This run uses the IHP SG13G2 PDK with a modified .lib file. The gates' delay, capacitance and power values were changed, so the results differ from those of the original IHP SG13G2. The other PDK files (.lef, .gds, wire RC) are unchanged.

==> src/rtl/memory_bank_arbiter.sv <==
// memory_bank_arbiter
// Shares a register-based bank of DEPTH 32-bit words between NUM_REQ
// requesters. After reset the bank is zero-filled one word per cycle (INIT),
// then one access per cycle is granted in round-robin order (SERVE).
// Writes drive the per-word enables and shared write data combinationally in
// the grant cycle; reads return registered data one cycle after the grant.
// Optional feature: define MEM_ARB_ADDR_ERR_EN to add the addr_err output,
// which flags granted accesses whose address is beyond the bank.
module memory_bank_arbiter #(
  parameter int NUM_REQ = 2,
  parameter int DEPTH   = 8,
  parameter int AW      = $clog2(DEPTH)
) (
  input  logic                  clk,
  input  logic                  reset,
  input  logic [NUM_REQ-1:0]    req_valid,
  input  logic [NUM_REQ-1:0]    req_we,
  input  logic [NUM_REQ*AW-1:0] req_addr,
  input  logic [NUM_REQ*32-1:0] req_wdata,
  output logic [NUM_REQ-1:0]    req_ready,
  output logic [NUM_REQ-1:0]    rsp_valid,
  output logic [31:0]           rsp_rdata,
  output logic [DEPTH-1:0]      word_en,
  output logic [31:0]           word_d,
  input  logic [DEPTH*32-1:0]   word_q,
  output logic                  init_done
`ifdef MEM_ARB_ADDR_ERR_EN
  ,output logic                 addr_err
`endif
);

  localparam int PW = $clog2(NUM_REQ);

  typedef enum logic {
    ST_INIT,
    ST_SERVE
  } state_e;

  state_e               state_q, state_d;
  logic [AW-1:0]        init_cnt_q, init_cnt_d;
  logic                 init_done_q, init_done_d;
  logic [PW-1:0]        rr_ptr_q, rr_ptr_d;
  logic [NUM_REQ-1:0]   rsp_valid_q, rsp_valid_d;
  logic [31:0]          rsp_rdata_q, rsp_rdata_d;
`ifdef MEM_ARB_ADDR_ERR_EN
  logic                 addr_err_q, addr_err_d;
`endif

  // Winner of the current arbitration round and its request fields
  logic                 gnt_vld;
  logic [PW-1:0]        gnt_idx;
  logic                 gnt_we;
  logic [AW-1:0]        gnt_addr;
  logic [31:0]          gnt_wdata;
  logic                 gnt_in_range;

  // Address decodes for the winner and for the fill counter
  logic [DEPTH-1:0]     addr_hit;
  logic [DEPTH-1:0]     init_hit;
  logic [31:0]          rd_word;

  // Round-robin search over req_valid starting at rr_ptr_q; first valid wins
  always_comb begin : arb
    int            idx;
    logic [PW-1:0] cand;
    // NOTE: every variable gets a default before any conditional assignment,
    // so no path through the block leaves a value held and no latch is built.
    gnt_vld = 1'b0;
    gnt_idx = '0;
    idx     = 0;
    cand    = '0;
    for (int off = 0; off < NUM_REQ; off++) begin
      idx = int'(rr_ptr_q) + off;
      if (idx >= NUM_REQ) idx = idx - NUM_REQ;
      cand = PW'(idx);
      if (!gnt_vld && req_valid[cand]) begin
        gnt_vld = 1'b1;
        gnt_idx = cand;
      end
    end
  end

  // Select the winning requester's command and check its address range
  always_comb begin
    gnt_we       = req_we[gnt_idx];
    gnt_addr     = req_addr[int'(gnt_idx)*AW +: AW];
    gnt_wdata    = req_wdata[int'(gnt_idx)*32 +: 32];
    gnt_in_range = ({1'b0, gnt_addr} < (AW+1)'(DEPTH));
  end

  // One-hot decodes and read mux; out-of-range addresses match no word
  always_comb begin
    addr_hit = '0;
    init_hit = '0;
    rd_word  = '0;
    for (int k = 0; k < DEPTH; k++) begin
      addr_hit[k] = (int'(gnt_addr) == k);
      init_hit[k] = (int'(init_cnt_q) == k);
      if (int'(gnt_addr) == k) rd_word = word_q[k*32 +: 32];
    end
  end

  // Next-state and output logic for the INIT/SERVE sequencer
  always_comb begin
    state_d     = state_q;
    init_cnt_d  = init_cnt_q;
    init_done_d = init_done_q;
    rr_ptr_d    = rr_ptr_q;
    rsp_valid_d = '0;
    rsp_rdata_d = rsp_rdata_q;
    req_ready   = '0;
    word_en     = '0;
    word_d      = '0;
`ifdef MEM_ARB_ADDR_ERR_EN
    addr_err_d  = 1'b0;
`endif

    case (state_q)
      ST_INIT: begin
        // Zero one word per cycle; requesters are held off until done
        word_en = init_hit;
        if (int'(init_cnt_q) == DEPTH - 1) begin
          state_d     = ST_SERVE;
          init_done_d = 1'b1;
          init_cnt_d  = '0;
        end else begin
          init_cnt_d  = init_cnt_q + 1'b1;
        end
      end

      ST_SERVE: begin
        if (gnt_vld) begin
          req_ready[gnt_idx] = 1'b1;
          rr_ptr_d = (int'(gnt_idx) == NUM_REQ - 1) ? '0 : gnt_idx + 1'b1;
          if (gnt_we) begin
            // Out-of-range writes are granted but touch no word
            word_en = gnt_in_range ? addr_hit : '0;
            word_d  = gnt_wdata;
          end else begin
            rsp_valid_d[gnt_idx] = 1'b1;
            rsp_rdata_d          = gnt_in_range ? rd_word : 32'h0;
          end
`ifdef MEM_ARB_ADDR_ERR_EN
          addr_err_d = ~gnt_in_range;
`endif
        end
      end

      default: state_d = ST_INIT;
    endcase

    // Nothing reaches the requesters or the word array while reset is high
    if (reset) begin
      req_ready = '0;
      word_en   = '0;
      word_d    = '0;
    end
  end

  // State registers with synchronous active-high reset
  always_ff @(posedge clk) begin
    // NOTE: sequential state uses non-blocking assignments so every register
    // samples pre-edge values regardless of statement order.
    if (reset) begin
      state_q     <= ST_INIT;
      init_cnt_q  <= '0;
      init_done_q <= 1'b0;
      rr_ptr_q    <= '0;
      rsp_valid_q <= '0;
      rsp_rdata_q <= '0;
`ifdef MEM_ARB_ADDR_ERR_EN
      addr_err_q  <= 1'b0;
`endif
    end else begin
      state_q     <= state_d;
      init_cnt_q  <= init_cnt_d;
      init_done_q <= init_done_d;
      rr_ptr_q    <= rr_ptr_d;
      rsp_valid_q <= rsp_valid_d;
      rsp_rdata_q <= rsp_rdata_d;
`ifdef MEM_ARB_ADDR_ERR_EN
      addr_err_q  <= addr_err_d;
`endif
    end
  end

  // A response pending when reset arrives is dropped immediately
  assign rsp_valid = rsp_valid_q & {NUM_REQ{~reset}};
  assign rsp_rdata = rsp_rdata_q;
  assign init_done = init_done_q;
`ifdef MEM_ARB_ADDR_ERR_EN
  assign addr_err  = addr_err_q;
`endif

endmodule
==> config.mk <==
export PLATFORM = ihp-sg13g2
export DESIGN_NAME = memory_bank_arbiter
export DESIGN_NICKNAME = d
export VERILOG_FILES = /design/src/rtl/memory_bank_arbiter.sv
export SDC_FILE = /design/constraint.sdc
export NUM_CORES = 1
export LEC_CHECK = 0
export ABC_AREA = 1
export BUFFER_PORTS_ARGS = -buffer_cell sg13g2_buf_2
export CORE_ASPECT_RATIO = 0.6
export CORE_UTILIZATION = 51
export DETAILED_ROUTE_END_ITERATION = 8
export LIB_FILES = /design/modified/sg13g2_stdcell_typ_1p20V_25C.lib
export PLACE_DENSITY = 0.87
export SYNTH_ARGS = -nofsm -noshare
export SYNTH_HDL_FRONTEND = slang
export SYNTH_SLANG_ARGS = --single-unit
==> constraint.sdc <==
create_clock -name clk -period 1.3 [get_ports clk]
set_clock_uncertainty 0.15 [all_clocks]
set_input_delay 0.195 -clock clk [delete_from_list [all_inputs] [get_ports clk]]
set_output_delay 0.195 -clock clk [all_outputs]
set_load 0.03 [all_outputs]
==> ihp-sg13g2_excerpts/config.mk <==
# From ihp-sg13g2/config.mk (excerpt)
# A value set with ?= is a default, which the design's own settings replace.
export DONT_USE_CELLS += \
sg13g2_lgcp_1 \
sg13g2_sighold \
sg13g2_slgcp_1 \
sg13g2_dfrbp_2
export IO_PLACER_V ?= Metal2
export IO_PLACER_H ?= Metal3
export MIN_ROUTING_LAYER    ?= Metal2
export MAX_ROUTING_LAYER    ?= Metal5
==> ihp-sg13g2_excerpts/tech.lef <==
# From ihp-sg13g2/lef/sg13g2_tech.lef (excerpt)
LAYER Metal1
  TYPE ROUTING ;
  DIRECTION HORIZONTAL ;
  PITCH 0.42 ;
  WIDTH 0.16 ;
END Metal1
LAYER Metal2
  TYPE ROUTING ;
  DIRECTION VERTICAL ;
  PITCH 0.48 ;
  WIDTH 0.20 ;
END Metal2
LAYER Metal3
  TYPE ROUTING ;
  DIRECTION HORIZONTAL ;
  PITCH 0.42 ;
  WIDTH 0.20 ;
END Metal3
LAYER Metal4
  TYPE ROUTING ;
  DIRECTION VERTICAL ;
  PITCH 0.48 ;
  WIDTH 0.20 ;
END Metal4
LAYER Metal5
  TYPE ROUTING ;
  DIRECTION HORIZONTAL ;
  PITCH 0.42 ;
  WIDTH 0.20 ;
END Metal5
# From ihp-sg13g2/lef/sg13g2_stdcell.lef (excerpt)
SITE CoreSite
  CLASS CORE ;
  SIZE 0.48 BY 3.78 ;
END CoreSite
==> ihp-sg13g2_excerpts/setRC.tcl <==
# From ihp-sg13g2/setRC.tcl (excerpt)
# Resistance in kohm and capacitance in pF, per um of wire. Final timing uses extracted values instead.
set_layer_rc -layer Metal2 -resistance 2.53519E-03 -capacitance 1.69121E-04
set_layer_rc -layer Metal3 -resistance 1.54329E-03 -capacitance 1.82832E-04
set_layer_rc -layer Metal4 -resistance 6.31424E-04 -capacitance 1.66454E-04
set_layer_rc -layer Metal5 -resistance 6.84051E-04 -capacitance 8.57431E-05
set_wire_rc -signal -resistance 2.07259E-03 -capacitance 1.73072E-04
set_wire_rc -clock -resistance 2.48603E-03 -capacitance 1.44812E-04
==> ihp-sg13g2_excerpts/modified/cells.lib <==
/* Modified .lib (not the original IHP SG13G2 values) */
/* An excerpt, not the whole library; the values are the modified ones that the flow read. Cells:
   for some kinds of gate, the type with the most instances after synthesis (run 1). It also covers
   part of the worst setup path after synthesis (run 1). Some of that path's arcs have their delay
   table, with only the index points near the path's slews and loads. Where several tables fit an
   arc's edges, the slowest sets its delay; tables that set no delay on this path are left out.
   Further tables are examples, with their first few index points only. Other cells, attributes and
   tables are omitted. */
/* /design/modified/sg13g2_stdcell_typ_1p20V_25C.lib (modified) */
library (sg13g2_stdcell_typ_1p20V_25C) {
  delay_model : table_lookup;
  capacitive_load_unit (1,pf);
  leakage_power_unit : "1pW";
  time_unit : "1ns";
  voltage_unit : "1V";
  input_threshold_pct_fall : 50;
  input_threshold_pct_rise : 50;
  nom_voltage : 1.2;
  output_threshold_pct_fall : 50;
  output_threshold_pct_rise : 50;
  slew_lower_threshold_pct_fall : 20;
  slew_lower_threshold_pct_rise : 20;
  slew_upper_threshold_pct_fall : 80;
  slew_upper_threshold_pct_rise : 80;
  power_lut_template (POWER_7x7ds1) {
    variable_1 : input_transition_time;
    variable_2 : total_output_net_capacitance;
  }
  lu_table_template (TIMING_DELAY_7x7ds1) {
    variable_1 : input_net_transition;
    variable_2 : total_output_net_capacitance;
  }
  power_lut_template (passive_POWER_7x1ds1) {
    variable_1 : input_transition_time;
  }
  cell (sg13g2_a22oi_1) {
    area : 10.8486;
    cell_leakage_power : 197.188;
    pin (Y) {
      direction : "output";
      function : "!((A1*A2)+(B1*B2))";
      max_capacitance : 0.3;
      timing () {
        related_pin : "A1";
        timing_sense : negative_unate;
        timing_type : combinational;
        cell_rise (TIMING_DELAY_7x7ds1) {
          index_1 ("0.0186, 0.0966");
          index_2 ("0.001, 0.0234, 0.039");
          values ( \
            "0.0313637, 0.107619, 0.15993", \
            "0.0475762, 0.126936, 0.179464" \
          );
        }
      }
    }
    pin (A1) {
      direction : "input";
      capacitance : 0.00350708;
      rise_capacitance : 0.00348104;
      fall_capacitance : 0.00353311;
    }
    pin (A2) {
      direction : "input";
      capacitance : 0.00349813;
      rise_capacitance : 0.00355618;
      fall_capacitance : 0.00344009;
    }
    pin (B1) {
      direction : "input";
      capacitance : 0.00343279;
      rise_capacitance : 0.00358781;
      fall_capacitance : 0.00327779;
    }
    pin (B2) {
      direction : "input";
      capacitance : 0.00340739;
      rise_capacitance : 0.00347903;
      fall_capacitance : 0.00333576;
    }
  }
  cell (sg13g2_buf_16) {
    area : 45.36;
    pin (X) {
      direction : "output";
      function : "A";
      max_capacitance : 4.8;
      timing () {
        related_pin : "A";
        timing_sense : positive_unate;
        timing_type : combinational;
        cell_rise (TIMING_DELAY_7x7ds1) {
          index_1 ("0.0186, 0.0966");
          index_2 ("0.001, 0.3744");
          values ( \
            "0.0498129, 0.115648", \
            "0.0833129, 0.150211" \
          );
        }
      }
    }
    pin (A) {
      direction : "input";
      capacitance : 0.0172204;
      rise_capacitance : 0.0175092;
      fall_capacitance : 0.0169316;
    }
  }
  cell (sg13g2_buf_8) {
    area : 23.5872;
    cell_leakage_power : 1184.5;
    pin (X) {
      direction : "output";
      function : "A";
      max_capacitance : 2.4;
      timing () {
        related_pin : "A";
        timing_sense : positive_unate;
        timing_type : combinational;
        cell_rise (TIMING_DELAY_7x7ds1) {
          index_1 ("0.0186, 0.0966, 0.174");
          index_2 ("0.001, 0.1872, 0.312");
          values ( \
            "0.0497247, 0.114553, 0.153594", \
            "0.0833739, 0.149249, 0.188158", \
            "0.105266, 0.172888, 0.211713" \
          );
        }
      }
    }
    pin (A) {
      direction : "input";
      capacitance : 0.00865144;
      rise_capacitance : 0.00879594;
      fall_capacitance : 0.00850695;
    }
  }
  cell (sg13g2_dfrbpq_1) {
    area : 48.9888;
    cell_leakage_power : 995.506;
    pin (Q) {
      direction : "output";
      function : "IQ";
      max_capacitance : 0.3;
      timing () {
        related_pin : "CLK";
        timing_sense : non_unate;
        timing_type : rising_edge;
        cell_rise (TIMING_DELAY_7x7ds1) {
          index_1 ("0.0186, 0.0966, 0.174");
          index_2 ("0.001, 0.0234, 0.039");
          values ( \
            "0.0750298, 0.106347, 0.127139", \
            "0.0930638, 0.124657, 0.145504", \
            "0.105385, 0.13692, 0.157762" \
          );
        }
      }
    }
    pin (CLK) {
      direction : "input";
      capacitance : 0.00326822;
      rise_capacitance : 0.00350383;
      fall_capacitance : 0.00299334;
      internal_power () {
        rise_power (passive_POWER_7x1ds1) {
          index_1 ("0.0186, 0.0966, 0.174");
          values ( \
            "0.00894791, 0.00863501, 0.00865639" \
          );
        }
      }
    }
    pin (D) {
      direction : "input";
      capacitance : 0.00167515;
      rise_capacitance : 0.00166325;
      fall_capacitance : 0.00168707;
    }
    pin (RESET_B) {
      direction : "input";
      capacitance : 0.00600226;
      rise_capacitance : 0.00601398;
      fall_capacitance : 0.00599249;
    }
    ff (IQ,IQN) {
      clear : "RESET_B'";
      clocked_on : "CLK";
      next_state : "D";
    }
  }
  cell (sg13g2_inv_1) {
    area : 5.4432;
    cell_leakage_power : 134.827;
    pin (Y) {
      direction : "output";
      function : "!(A)";
      max_capacitance : 0.3;
      timing () {
        related_pin : "A";
        timing_sense : negative_unate;
        timing_type : combinational;
        cell_rise (TIMING_DELAY_7x7ds1) {
          index_1 ("0.0186, 0.0966");
          index_2 ("0.001, 0.0234, 0.039");
          values ( \
            "0.0111049, 0.0458443, 0.069194", \
            "0.02151, 0.0687847, 0.0930647" \
          );
        }
      }
      internal_power () {
        related_pin : "A";
        rise_power (POWER_7x7ds1) {
          index_1 ("0.0186, 0.0966");
          index_2 ("0.001, 0.0234, 0.039");
          values ( \
            "0.00132098, 0.0016987, 0.00169351", \
            "0.00132059, 0.00148844, 0.00155513" \
          );
        }
      }
    }
    pin (A) {
      direction : "input";
      capacitance : 0.00298215;
      rise_capacitance : 0.00303597;
      fall_capacitance : 0.00292834;
    }
  }
  cell (sg13g2_nand2_1) {
    area : 7.2576;
    cell_leakage_power : 102.369;
    pin (Y) {
      direction : "output";
      function : "!(A*B)";
      max_capacitance : 0.3;
      timing () {
        related_pin : "A";
        timing_sense : negative_unate;
        timing_type : combinational;
        cell_fall (TIMING_DELAY_7x7ds1) {
          index_1 ("0.0186, 0.0966");
          index_2 ("0.001, 0.0234, 0.039");
          values ( \
            "0.0153761, 0.0633124, 0.0958203", \
            "0.0269949, 0.0844555, 0.11739" \
          );
        }
      }
      internal_power () {
        related_pin : "B";
        rise_power (POWER_7x7ds1) {
          index_1 ("0.0186, 0.0966, 0.174");
          index_2 ("0.001, 0.0234, 0.039");
          values ( \
            "0.00205242, 0.00220766, 0.00218169", \
            "0.00189191, 0.00206443, 0.00206989", \
            "0.00201432, 0.00199954, 0.00203859" \
          );
        }
      }
    }
    pin (A) {
      direction : "input";
      capacitance : 0.0026262;
      rise_capacitance : 0.00266415;
      fall_capacitance : 0.00258824;
    }
    pin (B) {
      direction : "input";
      capacitance : 0.00271009;
      rise_capacitance : 0.00281739;
      fall_capacitance : 0.00260278;
    }
  }
  cell (sg13g2_nor2_1) {
    area : 7.2576;
    cell_leakage_power : 106.971;
    pin (Y) {
      direction : "output";
      function : "!(A+B)";
      max_capacitance : 0.3;
      timing () {
        related_pin : "A";
        timing_sense : negative_unate;
        timing_type : combinational;
        cell_rise (TIMING_DELAY_7x7ds1) {
          index_1 ("0.0186, 0.0966, 0.174");
          index_2 ("0.001, 0.0234, 0.039");
          values ( \
            "0.030622, 0.126229, 0.191768", \
            "0.0478957, 0.148949, 0.214708", \
            "0.0572816, 0.168773, 0.235371" \
          );
        }
      }
    }
    pin (A) {
      direction : "input";
      capacitance : 0.00383126;
      rise_capacitance : 0.00379535;
      fall_capacitance : 0.00386717;
    }
    pin (B) {
      direction : "input";
      capacitance : 0.00367802;
      rise_capacitance : 0.00377089;
      fall_capacitance : 0.00358513;
    }
  }
  cell (sg13g2_o21ai_1) {
    area : 9.072;
    cell_leakage_power : 274.809;
    pin (Y) {
      direction : "output";
      function : "!((A1+A2)*B1)";
      max_capacitance : 0.3;
      timing () {
        related_pin : "B1";
        timing_sense : negative_unate;
        timing_type : combinational;
        when : "(!A1 * A2)";
        cell_fall (TIMING_DELAY_7x7ds1) {
          index_1 ("0.0186, 0.0966");
          index_2 ("0.001, 0.0234, 0.039");
          values ( \
            "0.0201515, 0.0827779, 0.125192", \
            "0.0338703, 0.108837, 0.15189" \
          );
        }
      }
    }
    pin (A1) {
      direction : "input";
      capacitance : 0.00424815;
      rise_capacitance : 0.00436487;
      fall_capacitance : 0.00413144;
    }
    pin (A2) {
      direction : "input";
      capacitance : 0.00420916;
      rise_capacitance : 0.0044447;
      fall_capacitance : 0.00397361;
    }
    pin (B1) {
      direction : "input";
      capacitance : 0.00404413;
      rise_capacitance : 0.00415752;
      fall_capacitance : 0.00393075;
    }
  }
  cell (sg13g2_tiehi) {
    area : 7.2576;
    cell_leakage_power : 105.1;
    pin (L_HI) {
      direction : "output";
      function : "1";
    }
  }
}
The following results are with the modified .lib, not the original.
Word-level counts from Yosys, hierarchy flattened
Index checks and enable logic that the tools add are counted.
{ "op_classes": {"add_sub_neg": 5, "multipliers": 1, "magnitude_cmp": 6, "n_eq_ne": 14, "shift": 2, "n_mux": 37, "bitwise": 5, "n_reduce_logical": 9} }
{ "op_table": {"columns": ["op", "count"], "rows": [
  ["2-to-1 mux 32 bit", 12],
  ["indexed part select 64 x 7 -> 32 bit", 1],
  ["equality test 3 bit, second input constant", 8],
  ["2-to-1 mux 8 bit", 3],
  ["2-to-1 mux 1 bit", 16],
  ["one-hot mux 8 bit (2 select lines)", 1],
  ["equality test 3 x 2 -> 1 bit, second input constant", 4],
  ["equality test 3 x 1 -> 1 bit, second input constant", 2],
  ["zero test 3 bit", 2],
  ["< comparator 1 x 2 -> 1 bit, second input constant", 3],
  ["2-to-1 mux 2 bit", 3],
  ["indexed part select 6 x 4 -> 3 bit", 1],
  ["inverter 1 bit", 4],
  ["AND reduction 2 bit", 2],
  ["OR reduction 4 bit", 1],
  ["adder 3 x 1 -> 3 bit, second input constant", 1],
  ["multiplier 1 x 2 -> 3 bit, second input constant", 1],
  ["2-to-1 mux 3 bit", 1],
  ["AND reduction 3 bit", 1],
  ["adder 1 x 1 -> 2 bit, second input constant", 1],
  ["AND 2 bit", 1],
  ["greater-or-equal comparator 1 x 2 -> 1 bit, second input constant", 1],
  ["greater-or-equal comparator 2 bit, second input constant", 1],
  ["logical AND 1 bit", 2],
  ["5 further kinds", 6]
]} }
{ "totals": {"regBits": 40, "output_inout_bits": 77} }

Depth between registers and ports, before layout
Gate-level depths: netlist (run 1).
{ "logic_depth": {"depth_word": 19, "ltp_mapped": 16, "mapped_depth_nobuf": 13} }

Worst setup path after synthesis (run 1)
Ideal clock, no wire load.
{ "synth_path": {"path_kind": "input port to output port", "startpoint": "input req_valid[1]", "endpoint": "output word_d[10]", "t_arrival_ns": 0.706, "t_required_ns": 0.955, "path_slack_ns": 0.249, "cell_stages": 12, "path_buffers": 4, "path_cell_list": "buf_16 nand2_2 buf_8 nand2b_1 o21ai_1 inv_1 nand2_1 buf_8 inv_2 buf_8 nand2b_1 inv_1"} }
{ "synth_via": {"elab_chain_cells": 12} }
{ "synth_lines": {"columns": ["item", "line_no", "rtl"], "rows": [
  ["from (decl)", "16", "input logic [NUM_REQ-1:0] req_valid,"],
  ["branches (longest 9 deep; another with indexed part select 64 x 7 -> 32 bit)", null, null],
  ["2-to-1 mux 32 bit (*)", "132", "if (gnt_vld) begin"],
  ["2-to-1 mux 32 bit (*)", "118", "case (state_q)"],
  ["2-to-1 mux 32 bit (*)", "153", "if (reset) begin"],
  ["to (decl)", "24", "output logic [31:0] word_d,"]
]} }
Every way passes the cells marked *. The select of a mux whose other input is x is not followed.

Final worst setup path (run 1)
{ "layout_path": {"startpoint": "input req_valid[0]", "endpoint": "output word_en[2]"} }
{ "layout_via": {"elab_chain_cells": 13} }
{ "layout_lines": {"columns": ["item", "line_no", "rtl"], "rows": [
  ["2-to-1 mux 1 bit (not written as such) (2 in a row)", "76", "if (!gnt_vld && req_valid[cand]) begin"],
  ["2-to-1 mux 1 bit", "76", null],
  ["zero test 1 bit", "76", null],
  ["logical AND 1 bit", "76", null],
  ["2-to-1 mux 1 bit", "76", null],
  ["multiplier 1 x 2 -> 3 bit", "86", "gnt_addr = req_addr[int'(gnt_idx)*AW +: AW];"],
  ["indexed part select 6 x 4 -> 3 bit", "86", null],
  ["equality test 3 bit", "97", "addr_hit[k] = (int'(gnt_addr) == k);"],
  ["2-to-1 mux 8 bit", "135", "if (gnt_we) begin"],
  ["2-to-1 mux 8 bit (*)", "132", null],
  ["one-hot mux 8 bit (2 select lines) (*)", "118", null],
  ["2-to-1 mux 8 bit (*)", "153", null],
  ["to (decl)", "23", "output logic [DEPTH-1:0] word_en,"]
]} }
Mark *: on every way between the ends. The rest lies on a longest branch, timed or not. The select of a mux whose other input is x is not followed.

Use of the excerpt's cells after synthesis (run 1)
{ "synth_cells_by_type": {"columns": ["lib_cell", "count", "total_area_um2"], "rows": [
  ["nand2_1", 263, 1908.7],
  ["inv_1", 176, 958.0],
  ["o21ai_1", 43, 390.1],
  ["dfrbpq_1", 40, 1959.6],
  ["nor2_1", 34, 246.8],
  ["buf_8", 33, 778.4],
  ["a22oi_1", 32, 347.2],
  ["buf_16", 10, 453.6],
  ["tiehi", 1, 7.3],
  ["other types (11)", 349, 3481.8],
  ["all cells", 981, 10531.4]
]} }

Worst setup path after synthesis (run 1), arc by arc
Ideal clock, no wire load.
{ "synth_path_start": {"path_kind": "input port to output port", "input_arrival_ns": 0.1950} }
{ "synth_arcs": {"columns": ["lib_cell", "pins", "edge_in_out", "input_slew_ns", "fanout", "load_cap_pF", "arc_delay_ns", "out_arrival_ns"], "rows": [
  ["buf_16", "A -> X", "rise -> rise", 0.0000, 9, 0.0296, 0.0468, 0.2418],
  ["nand2_2", "B -> Y", "rise -> fall", 0.0183, 1, 0.0085, 0.0254, 0.2672],
  ["buf_8", "A -> X", "fall -> fall", 0.0202, 9, 0.0344, 0.0672, 0.3345],
  ["nand2b_1", "B -> Y", "fall -> rise", 0.0253, 1, 0.0042, 0.0192, 0.3537],
  ["o21ai_1", "B1 -> Y", "rise -> fall", 0.0166, 3, 0.0105, 0.0463, 0.4000],
  ["inv_1", "A -> Y", "fall -> rise", 0.0518, 1, 0.0027, 0.0185, 0.4185],
  ["nand2_1", "A -> Y", "rise -> fall", 0.0141, 1, 0.0085, 0.0306, 0.4491],
  ["buf_8", "A -> X", "fall -> fall", 0.0307, 9, 0.0376, 0.0727, 0.5218],
  ["inv_2", "A -> Y", "fall -> rise", 0.0266, 5, 0.0321, 0.0359, 0.5577],
  ["buf_8", "A -> X", "rise -> rise", 0.0390, 10, 0.0286, 0.0682, 0.6259],
  ["nand2b_1", "B -> Y", "rise -> fall", 0.0254, 1, 0.0029, 0.0246, 0.6504],
  ["inv_1", "A -> Y", "fall -> rise", 0.0170, 1, 0.0300, 0.0552, 0.7057]
]} }
{ "synth_path_end": {"t_arrival_ns": 0.7057, "t_required_ns": 0.9550, "path_slack_ns": 0.2493} }

The following results are with the modified .lib, not the original.
==> results.toml, run 1 <==
[final_layout]
multiInputGateArea_sq_um = 5786
nets = 1821
seqCellArea_sq_um = 1960
fill_cells = 1148
insertedDiodeCount = 0
utilization_pct = 70.38
syn_to_final_growth_pct = 35.37
drive_above_1_share_pct = 34.36

[die]
die-area_sq_um = 32270
start_util_pct = 51.99
die_h_microns = 146.3
die_w_microns = 220.5
row_count = 29
core_sq_um = 20260
taps = 0
ios = 409

[sta]
setup_tns_ns = 0
hold_violations = 0
maxSlewViolCount = 0
rsz0062_at_grt = "no"
relSlewSlack_pct = 92.34
drv_fanout = 0
period_share_pct = 91.16
finalWorstSetupSlack_ns = 0.1149
worst_pin_slew_ns = 0.1920
period_needed_ns = 1.185
finalSetupViolations = 0
holdWs_ns = 0.01958
timing.fmax_ghz = 0.8438

[critical_path]
rrSetupSlack_ns = 0.21
crit_top_cell = "nand2_2"
criticalPathCategory = "primary input to output port"
worstReg2RegStart = "rr_ptr_q"
worstPathCellList = "buf_2 > nand2_2 > nand2_2 > buf_1 > nand2_2 > nand2_2 > nand3_1 > o21ai_1 > nand2_1 > inv_1 > buf_2"
critPathTopFamily = "buffers and inverters"
critPathBufInv = 4
crit_required_ns = 0.95
critPathMaxFanout = 8
cp-start-kind = "primary input"
r2r-end = "rsp_rdata[12]"
worstRegToRegCells = 15
cp-end-kind = "output port"
cp_slowest_stage_delay_ns = 0.12
slowest_stage = "buf_1"
arrival_ns = 0.84

[flow_run]
max_cap_viol_count = 0

[placed_design]
hpwl_microns = 34800
preCtsSetupSlack_ns = -0.01576
portBuffers = 408
gp_congestion = 0.6270

[power]
power_density_nw_per_um2 = 244.8
ir_drop_mv = 14.94
fin_total_pwr_mw = 3.490
p_leak_nw = 769.5

[clock_tree]
cts_resized = 0
cts_tree = "done"
cts_buffer_depth = 2
cts.sinks = 40
path_clk_slew_ns = 0.03
cts_root_buf = "buf_8"
htree_levels = 3
numCtsBuffers = 9
post-cts-setup-buffers = 0
clk_latency_ns = 0.15
ctsHoldBuffers = 1

[drt]
first_pass_iters = 5
vias = 8263
vias_per_cell = 5.557
drcViolationCount = 0
wire_per_inst_microns = 26.91
routed_wl_microns = 40020
ant_nets = 0
drtIter0Drc = 668

[min_path]
min_to = "init_cnt_q[2]"
min_path_cells = 3
min_path_type = "flop to flop"
hold_path.startpoint = "init_cnt_q[2]"

[synthesis]
synthesis.area_sq_um = 10530
ys_types = 20
netlist_instances = 981
yosysSeqAreaShare_pct = 18.61
ys_warn_count = 1
synth_area_per_cell_sq_um = 10.74
ys_ff_latch = 40

[grt]
grt_usage_pct = 15.76
antenna_found_initial = 0
grt_max_degree = 9
grt_pass1_vias = 8161
overflow = 0
grt_pass1_wl_microns = 57550

[status]
run_status = "completed"
[how the worst max path moves through the flow]
stage                            start  depth (start not counted)       endpoint  slack, ns
final                     req_valid[0]                         11     word_en[2]       0.11
after floorplan           req_valid[1]                         12     word_d[10]       0.25
after detailed placement  req_valid[1]                         14  rsp_rdata[12]      -0.02
after global placement    req_valid[1]                         13  rsp_rdata[11]       0.10
after global routing          rr_ptr_q                         11     word_en[2]       0.04
after CTS                     rr_ptr_q                         11     word_en[2]       0.12
[stage by stage]
| step | std cells | instance area [sq um] |
|---|---|---|
| 6_report | 1487 | 14260 |
| 4_1_cts | 1487 | 14260 |
| 2_1_floorplan | 1020 | 10820 |
| 5_1_grt | 1487 | 14260 |
| 3_5_place_dp | 1477 | 14030 |
| 3_3_place_gp | 1476 | 14020 |
[routing by layer]
layer	share of wire [%]	vias to the layer above	routed length [microns]	global-route usage (%)
Metal5	0.87	-	348	0.3801
Metal1	-	4141	-	-
Metal3	48	429	19410	27.66
Metal2	45	3669	18030	35.09
Metal4	5.6	24	2227	0.5748
[report_power, final]
group | internal (mW) | total (mW) | switching [mW]
Combinational | 0.568 | 1.14 | 0.576
Clock | 0.597 | 0.982 | 0.385
Sequential | 1.36 | 1.36 | 0.00477
[sequential cells by signal (all words and copies together) (netlist names)]
signal / flops
init_done: 1
rsp_valid_q: 2
init_cnt_q: 3
rsp_rdata: 32
state_q: 1
rr_ptr_q: 1
[logic make-up after synthesis]
kind of cell    count (synthesis)  share of synthesized area, %
buf+inv                       283                         26.39
other cells                     1                       0.06891
simple gates                  582                         47.93
compound gates                 75                         7.001
flops                          40                         18.61
[worst register-to-register path: cells and delay by family (launching register included)]
kind | cells | stage delay [ns]
buffers and inverters | 6 | 0.49
DFF | 1 | 0.09
and+or+nand+nor | 9 | 0.30
[placed cells by master (no fill, tap or decap)]
cell | Yosys | layout
a22oi_1 | 32 | 32
buf_1 | 10 | 95
nand2b_1 | 34 | 34
inv_1 | 176 | 176
nand3_1 | 88 | 88
nand2_2 | 31 | 31
o21ai_1 | 43 | 43
nand2_1 | 263 | 263
buf_4 | 13 | 6
dlygate4sd3_1 | 0 | 1
inv_4 | 2 | 2
nand4_1 | 128 | 128
dfrbpq_1 | 40 | 40
buf_2 | 13 | 428
buf_8 | 33 | 16
nand3b_1 | 2 | 2
nand2b_2 | 2 | 2
inv_2 | 26 | 26
nor2_1 | 34 | 34
tiehi | 1 | 40
[final cells by class]
class	count	area share (%)
Sequential cell	40	13.74
Inverter	204	8.195
Timing Repair Buffer	537	33.95
Tie cell	40	2.036
Clock buffer	9	1.489
Multi-Input combinational cell	657	40.58
[Yosys cell counts]
master | number | area [sq um]
nand3b_1 | 2 | 25.40
buf_8 | 33 | 778.4
inv_2 | 26 | 188.7
nand2_2 | 31 | 337.5
nand2b_2 | 2 | 29.03
buf_2 | 13 | 117.9
nand2b_1 | 34 | 308.4
inv_1 | 176 | 958.0
o21ai_1 | 43 | 390.1
buf_4 | 13 | 188.7
buf_16 | 10 | 453.6
buf_1 | 10 | 72.58
dfrbpq_1 | 40 | 1960
inv_4 | 2 | 21.77
a22oi_1 | 32 | 347.2
nand4_1 | 128 | 1393
tiehi | 1 | 7.258
nand2_1 | 263 | 1909
nor2_1 | 34 | 246.8
nand3_1 | 88 | 798.3
(Power assumes the default switching activity.)
==> inputs of run 2 (changes only) <==
CORE_MARGIN = 30   (was default)
GPL_ROUTABILITY_DRIVEN = 0   (was default)
The following results are with the modified .lib, not the original.
==> run 2 against run 1 <==
Net effect:
- hold slack improved by 0.0013 ns
- worst setup slack got worse by 0.0037 ns
- final cell count rose by 0.54%
- via count rose by 3.1%
- sequential cell count did not move
- die area rose by 30%
- combinational power barely moved
- global-route usage fell by 1.9 points
- count of clock-buffer cells in the layout did not move
- clock power fell by 1%
- power fell by 0.24%
- critical path type unchanged
- largest cell class unchanged
==> results.toml, run 2 (synthesis gave the netlist of run 1 again) <==
[min_path]
hold_path.startpoint = "init_done"
min_path_type = "flop to flop"
min_path_cells = 2
min_to = "init_done"

[status]
run_status = "completed"

[clock_tree]
path_clk_slew_ns = 0.03
cts.sinks = 40
htree_levels = 3
cts_root_buf = "buf_8"
post-cts-setup-buffers = 0
ctsHoldBuffers = 1
cts_buffer_depth = 2
clk_latency_ns = 0.15
numCtsBuffers = 9
cts_resized = 0
cts_tree = "done"

[drt]
routed_wl_microns = 46180
wire_per_inst_microns = 30.89
ant_nets = 0
first_pass_iters = 5
vias = 8523
drtIter0Drc = 668
drcViolationCount = 0
vias_per_cell = 5.701

[final_layout]
nets = 1829
final_cell_mix = "433 x buf_2, 263 x nand2_1, 176 x inv_1"
largest_register_ffs = 32
syn_to_final_growth_pct = 36.02
final_common_cell = "buf_2"
drive_above_1_share_pct = 34.45
insertedDiodeCount = 0

[critical_path]
worstReg2RegStart = "rr_ptr_q"
cp-start-kind = "primary input"
arrival_ns = 0.84
rrSetupSlack_ns = 0.23
cp-end-kind = "output port"
criticalPathCategory = "primary input to output port"
r2r-end = "rsp_rdata[10]"
crit_required_ns = 0.95
worstRegToRegCells = 14
critPathMaxFanout = 8
critPathLaunch = "reset"

[power]
power_frac_seq_pct = 39.2
combPwrFrac_pct = 33.0
pwr-share-clk_pct = 27.8
internal_power_mw = 2.522
sw_frac_of_total_pct = 27.53
p_leak_nw = 778.6
ir_drop_mv = 71.91
p_sw_mw = 0.9583
power_density_nw_per_um2 = 243.0

[flow_run]
max_cap_viol_count = 0

[grt]
metal3_usage_pct = 23.42
antenna_found_initial = 0
grt_usage_pct = 13.85
grt_max_degree = 9
grt_pass1_wl_microns = 64010
overflow = 0
grt.metal4_usage_pct = 0.2946
grt-busiest-layer = "Metal2"
grt_pass1_vias = 8259
grtUsagemetal2_pct = 32.68

[sta]
worst_pin_slew_ns = 0.1990
finalSetupViolations = 0
period_needed_ns = 1.189
rsz0062_at_grt = "no"
drv_fanout = 0
maxSlewViolCount = 0
holdWs_ns = 0.02089
period_share_pct = 91.45
setup_tns_ns = 0
relSlewSlack_pct = 92.07
hold_violations = 0
timing.fmax_ghz = 0.8412

[placed_design]
hpwl_microns = 41010
portBuffers = 408

[die]
row_count = 29
taps = 0
die_w_microns = 245.5
ios = 409
core_sq_um = 20310
die-area_sq_um = 42060
start_util_pct = 51.86
die_h_microns = 171.3
-- run 2: how the worst max path moves through the flow --
| stage | slack, ns | end |
|---|---|---|
| 3_5_place_dp | 0.11 | rsp_rdata[10] |
| 3_3_place_gp | 0.13 | word_d[2] |
| 5_1_grt | 0.05 | word_d[3] |
| 2_1_floorplan | 0.25 | word_d[10] |
| 6_report | 0.11 | word_d[22] |
| 4_1_cts | 0.12 | word_d[19] |
-- run 2: critical path: stages --
cell and delay [ns]:
buf_2 0.05, inv_1 0.06, nand3_1 0.05, inv_1 0.08, buf_1 0.17, a22oi_1 0.06, nand2b_1 0.04, inv_1 0.02
buf_2 0.10
-- run 2: area by class of cell --
| class | instances | area [sq um] |
|---|---|---|
| multi-input cells | 657 | 5786 |
| flip-flops and latches | 40 | 1960 |
| repair buffers | 545 | 4910 |
| fillers | 1141 | 5984 |
| clock buffers | 9 | 212.3 |
| inverters | 204 | 1168 |
| tie cells | 40 | 290.3 |
-- run 2: through the flow --
| step | cells | total power [mW] | worst slack [ns] | cell area, sq um | util (%) |
|---|---|---|---|---|---|
| 6_report | 1495 | 3.481 | 0.1112 | 14330 | 70.54 |
| 3_3_place_gp | 1485 | 2.468 | 0.1276 | 14100 | 69.41 |
| 3_5_place_dp | 1485 | 2.493 | 0.1108 | 14100 | 69.41 |
| 4_1_cts | 1495 | 3.467 | 0.1183 | 14330 | 70.54 |
| 5_1_grt | 1495 | 3.626 | 0.04849 | 14330 | 70.54 |
| 2_1_floorplan | 1020 | 2.042 | 0.2493 | 10820 | - |
-- run 2: layer usage --
| metal | routed length (microns) | vias up |
|---|---|---|
| Metal2 | 21640 | 3861 |
| Metal1 | - | 4160 |
| Metal3 | 21250 | 478 |
| Metal4 | 2992 | 24 |
| Metal5 | 289 | - |
-- run 2: power by group through the flow --
stage | combinational [mW] | sequential (mW) | clock, mW
floorplan | 0.667 | 1.37 | 0
global route | 1.23 | 1.36 | 1.03
CTS | 1.12 | 1.36 | 0.981
finish | 1.15 | 1.36 | 0.968
global placement | 1.09 | 1.37 | 0
detailed placement | 1.12 | 1.37 | 0
==> inputs of run 3 (changes only) <==
CORE_MARGIN = 24   (was 30)
CORE_UTILIZATION = 47   (was 51)
PLACE_DENSITY = 0.81   (was 0.87)
clock period = 1.2 ns   (was 1.3 ns; I/O delays follow)
The following results are with the modified .lib, not the original.
==> run 3 against run 2 <==
Net effect:
- core utilization decreased by 3.2 points
- first-iteration DRC count decreased by 11%
- critical path depth increased by 3
- die area decreased by 6.0%
- global-route usage increased by 0.19 points
- clock power increased by 7%
- worst setup slack got worse by 0.049 ns
- power increased by 11%
- cell area increased by 2.9%
- sequential power increased by 9%
- sequential cell count unchanged
- sequential share of layout area decreased by 0.38 points
- critical endpoint is now word_en[2]
==> results.toml, run 3 (synthesis gave the netlist of run 1 again) <==
[grt]
metal3_usage_pct = 24.20
grtUsagemetal2_pct = 32.55
grt_pass1_vias = 8181
grt_pass1_wl_microns = 61780
grt-busiest-layer = "Metal2"
grt.metal4_usage_pct = 0.4061
grt_usage_pct = 14.05
grt_max_degree = 9
antenna_found_initial = 0
overflow = 0

[die]
start_util_pct = 48.13
taps = 0
die_w_microns = 241.3
die-area_sq_um = 39560
core_sq_um = 21880
ios = 409
row_count = 30
die_h_microns = 164.0

[min_path]
min_path_type = "flop to flop"
hold_path.startpoint = "init_cnt_q[2]"
min_path_cells = 3
min_to = "init_cnt_q[2]"

[sta]
finalSetupViolations = 0
worst_pin_slew_ns = 0.1939
maxSlewViolCount = 0
drv_fanout = 0
period_needed_ns = 1.138
timing.fmax_ghz = 0.8789
hold_violations = 0
relSlewSlack_pct = 92.27
period_share_pct = 94.82

[drt]
drtIter0Drc = 595
drcViolationCount = 0
vias_per_cell = 5.523
ant_nets = 0
vias = 8273
routed_wl_microns = 43710
first_pass_iters = 5
wire_per_inst_microns = 29.18

[power]
power_density_nw_per_um2 = 262.4
internal_power_mw = 2.827
power_frac_seq_pct = 38.2
sw_frac_of_total_pct = 26.90
combPwrFrac_pct = 34.9
ir_drop_mv = 19.47
pwr-share-clk_pct = 26.9
p_leak_nw = 913.1
p_sw_mw = 1.041

[critical_path]
crit_required_ns = 0.87
criticalPathCategory = "flop to output port"
critPathLaunch = "rr_ptr_q"
worstPathCellList = "inv_2 > nand2_2 > nand2_2 > nand2b_1 > o21ai_1 > inv_1 > nand2_1 > buf_4 > o21ai_1 > nand2_1 > inv_1 > buf_2"
cp-end-kind = "output port"
cp-start-kind = "flop"
cp_slowest_stage_delay_ns = 0.10
rrSetupSlack_ns = 0.19
arrival_ns = 0.81
critPathTopFamily = "buffers and inverters"
r2r-end = "rsp_rdata[11]"
worstReg2RegStart = "rr_ptr_q"
critPathBufInv = 5
slowest_stage = "buf_4"
critPathMaxFanout = 8
worstRegToRegCells = 15

[clock_tree]
clk_latency_ns = 0.15
numCtsBuffers = 9
path_clk_slew_ns = 0.03
cts_buffer_depth = 2
htree_levels = 3
cts_tree = "done"
cts.sinks = 40
cts_root_buf = "buf_8"

[placed_design]
portBuffers = 408
hpwl_microns = 38420
dp.cells = 1486

[final_layout]
final_common_cell = "buf_2"
utilization_pct = 67.36
insertedDiodeCount = 0
final_cell_mix = "439 x buf_2, 263 x nand2_1, 175 x inv_1"
largest_register_ffs = 32
fin_cells = 1498
syn_to_final_growth_pct = 39.95
drive_above_1_share_pct = 36.58
nets = 1832

[status]
run_status = "completed"

[flow_run]
max_cap_viol_count = 0
## run 3: worst min-delay path: stages, from the launching register on
cell	delay [ns]
dfrbpq_1	0.09
nand2b_1	0.04
nand3_1	0.02
inv_1	0.01
## run 3: worst max-delay path by stage
stage                               end  slack (ns)  depth (start not counted)
after floorplan              word_d[10]        0.18                         12
after global placement    rsp_rdata[21]        0.07                         15
after detailed placement     word_d[31]        0.04                         12
after CTS                    word_d[31]        0.02                         12
after global routing         word_d[31]       -0.01                         12
final                        word_en[2]        0.06                         12
## run 3: power by group through the flow
stage	Clock, mW	Sequential (mW)	Combinational (mW)
4_1_cts	1.06	1.48	1.32
5_1_grt	1.12	1.48	1.45
3_5_place_dp	0	1.49	1.32
2_1_floorplan	0	1.49	0.723
3_3_place_gp	0	1.49	1.30
6_report	1.04	1.48	1.35
## run 3: final cells by class
class / instances / area (sq um)
Tie cell: 40 / 290.3
Clock buffer: 9 / 212.3
Multi-Input combinational cell: 657 / 5786
Timing Repair Buffer: 548 / 5322
Inverter: 204 / 1170
Sequential cell: 40 / 1960
Fill cell: 1275 / 7141
## run 3: timing repair
| item | in CTS | in global routing |
|---|---|---|
| hold buffers | 1 | 0 |
| hold endpoints to repair | 1 | 0 |
| setup buffers | 0 | 2 |
| setup endpoints to repair | 0 | 23 |
| resized for setup | 0 | 4 |
## run 3: layer usage
metal   part of all wire [%]  wire, microns
Metal3                    48          20780
Metal2                    47          20680
Metal4                   5.1           2229
Metal5                 0.057             25
## run 3: through the flow
stage	TNS (ns)	setup WS [ns]	cell area [sq um]	power [mW]	hold slack [ns]
6_report	0	0.06219	14740	3.868	0.02354
5_1_grt	-0.01686	-0.01063	14740	4.046	0.04386
4_1_cts	0	0.01799	14710	3.862	0.02103
3_5_place_dp	0	0.04099	14490	2.804	-0.01269
3_3_place_gp	0	0.07213	14490	2.785	-0.01456
2_1_floorplan	0	0.1793	10820	2.212	-0.02110
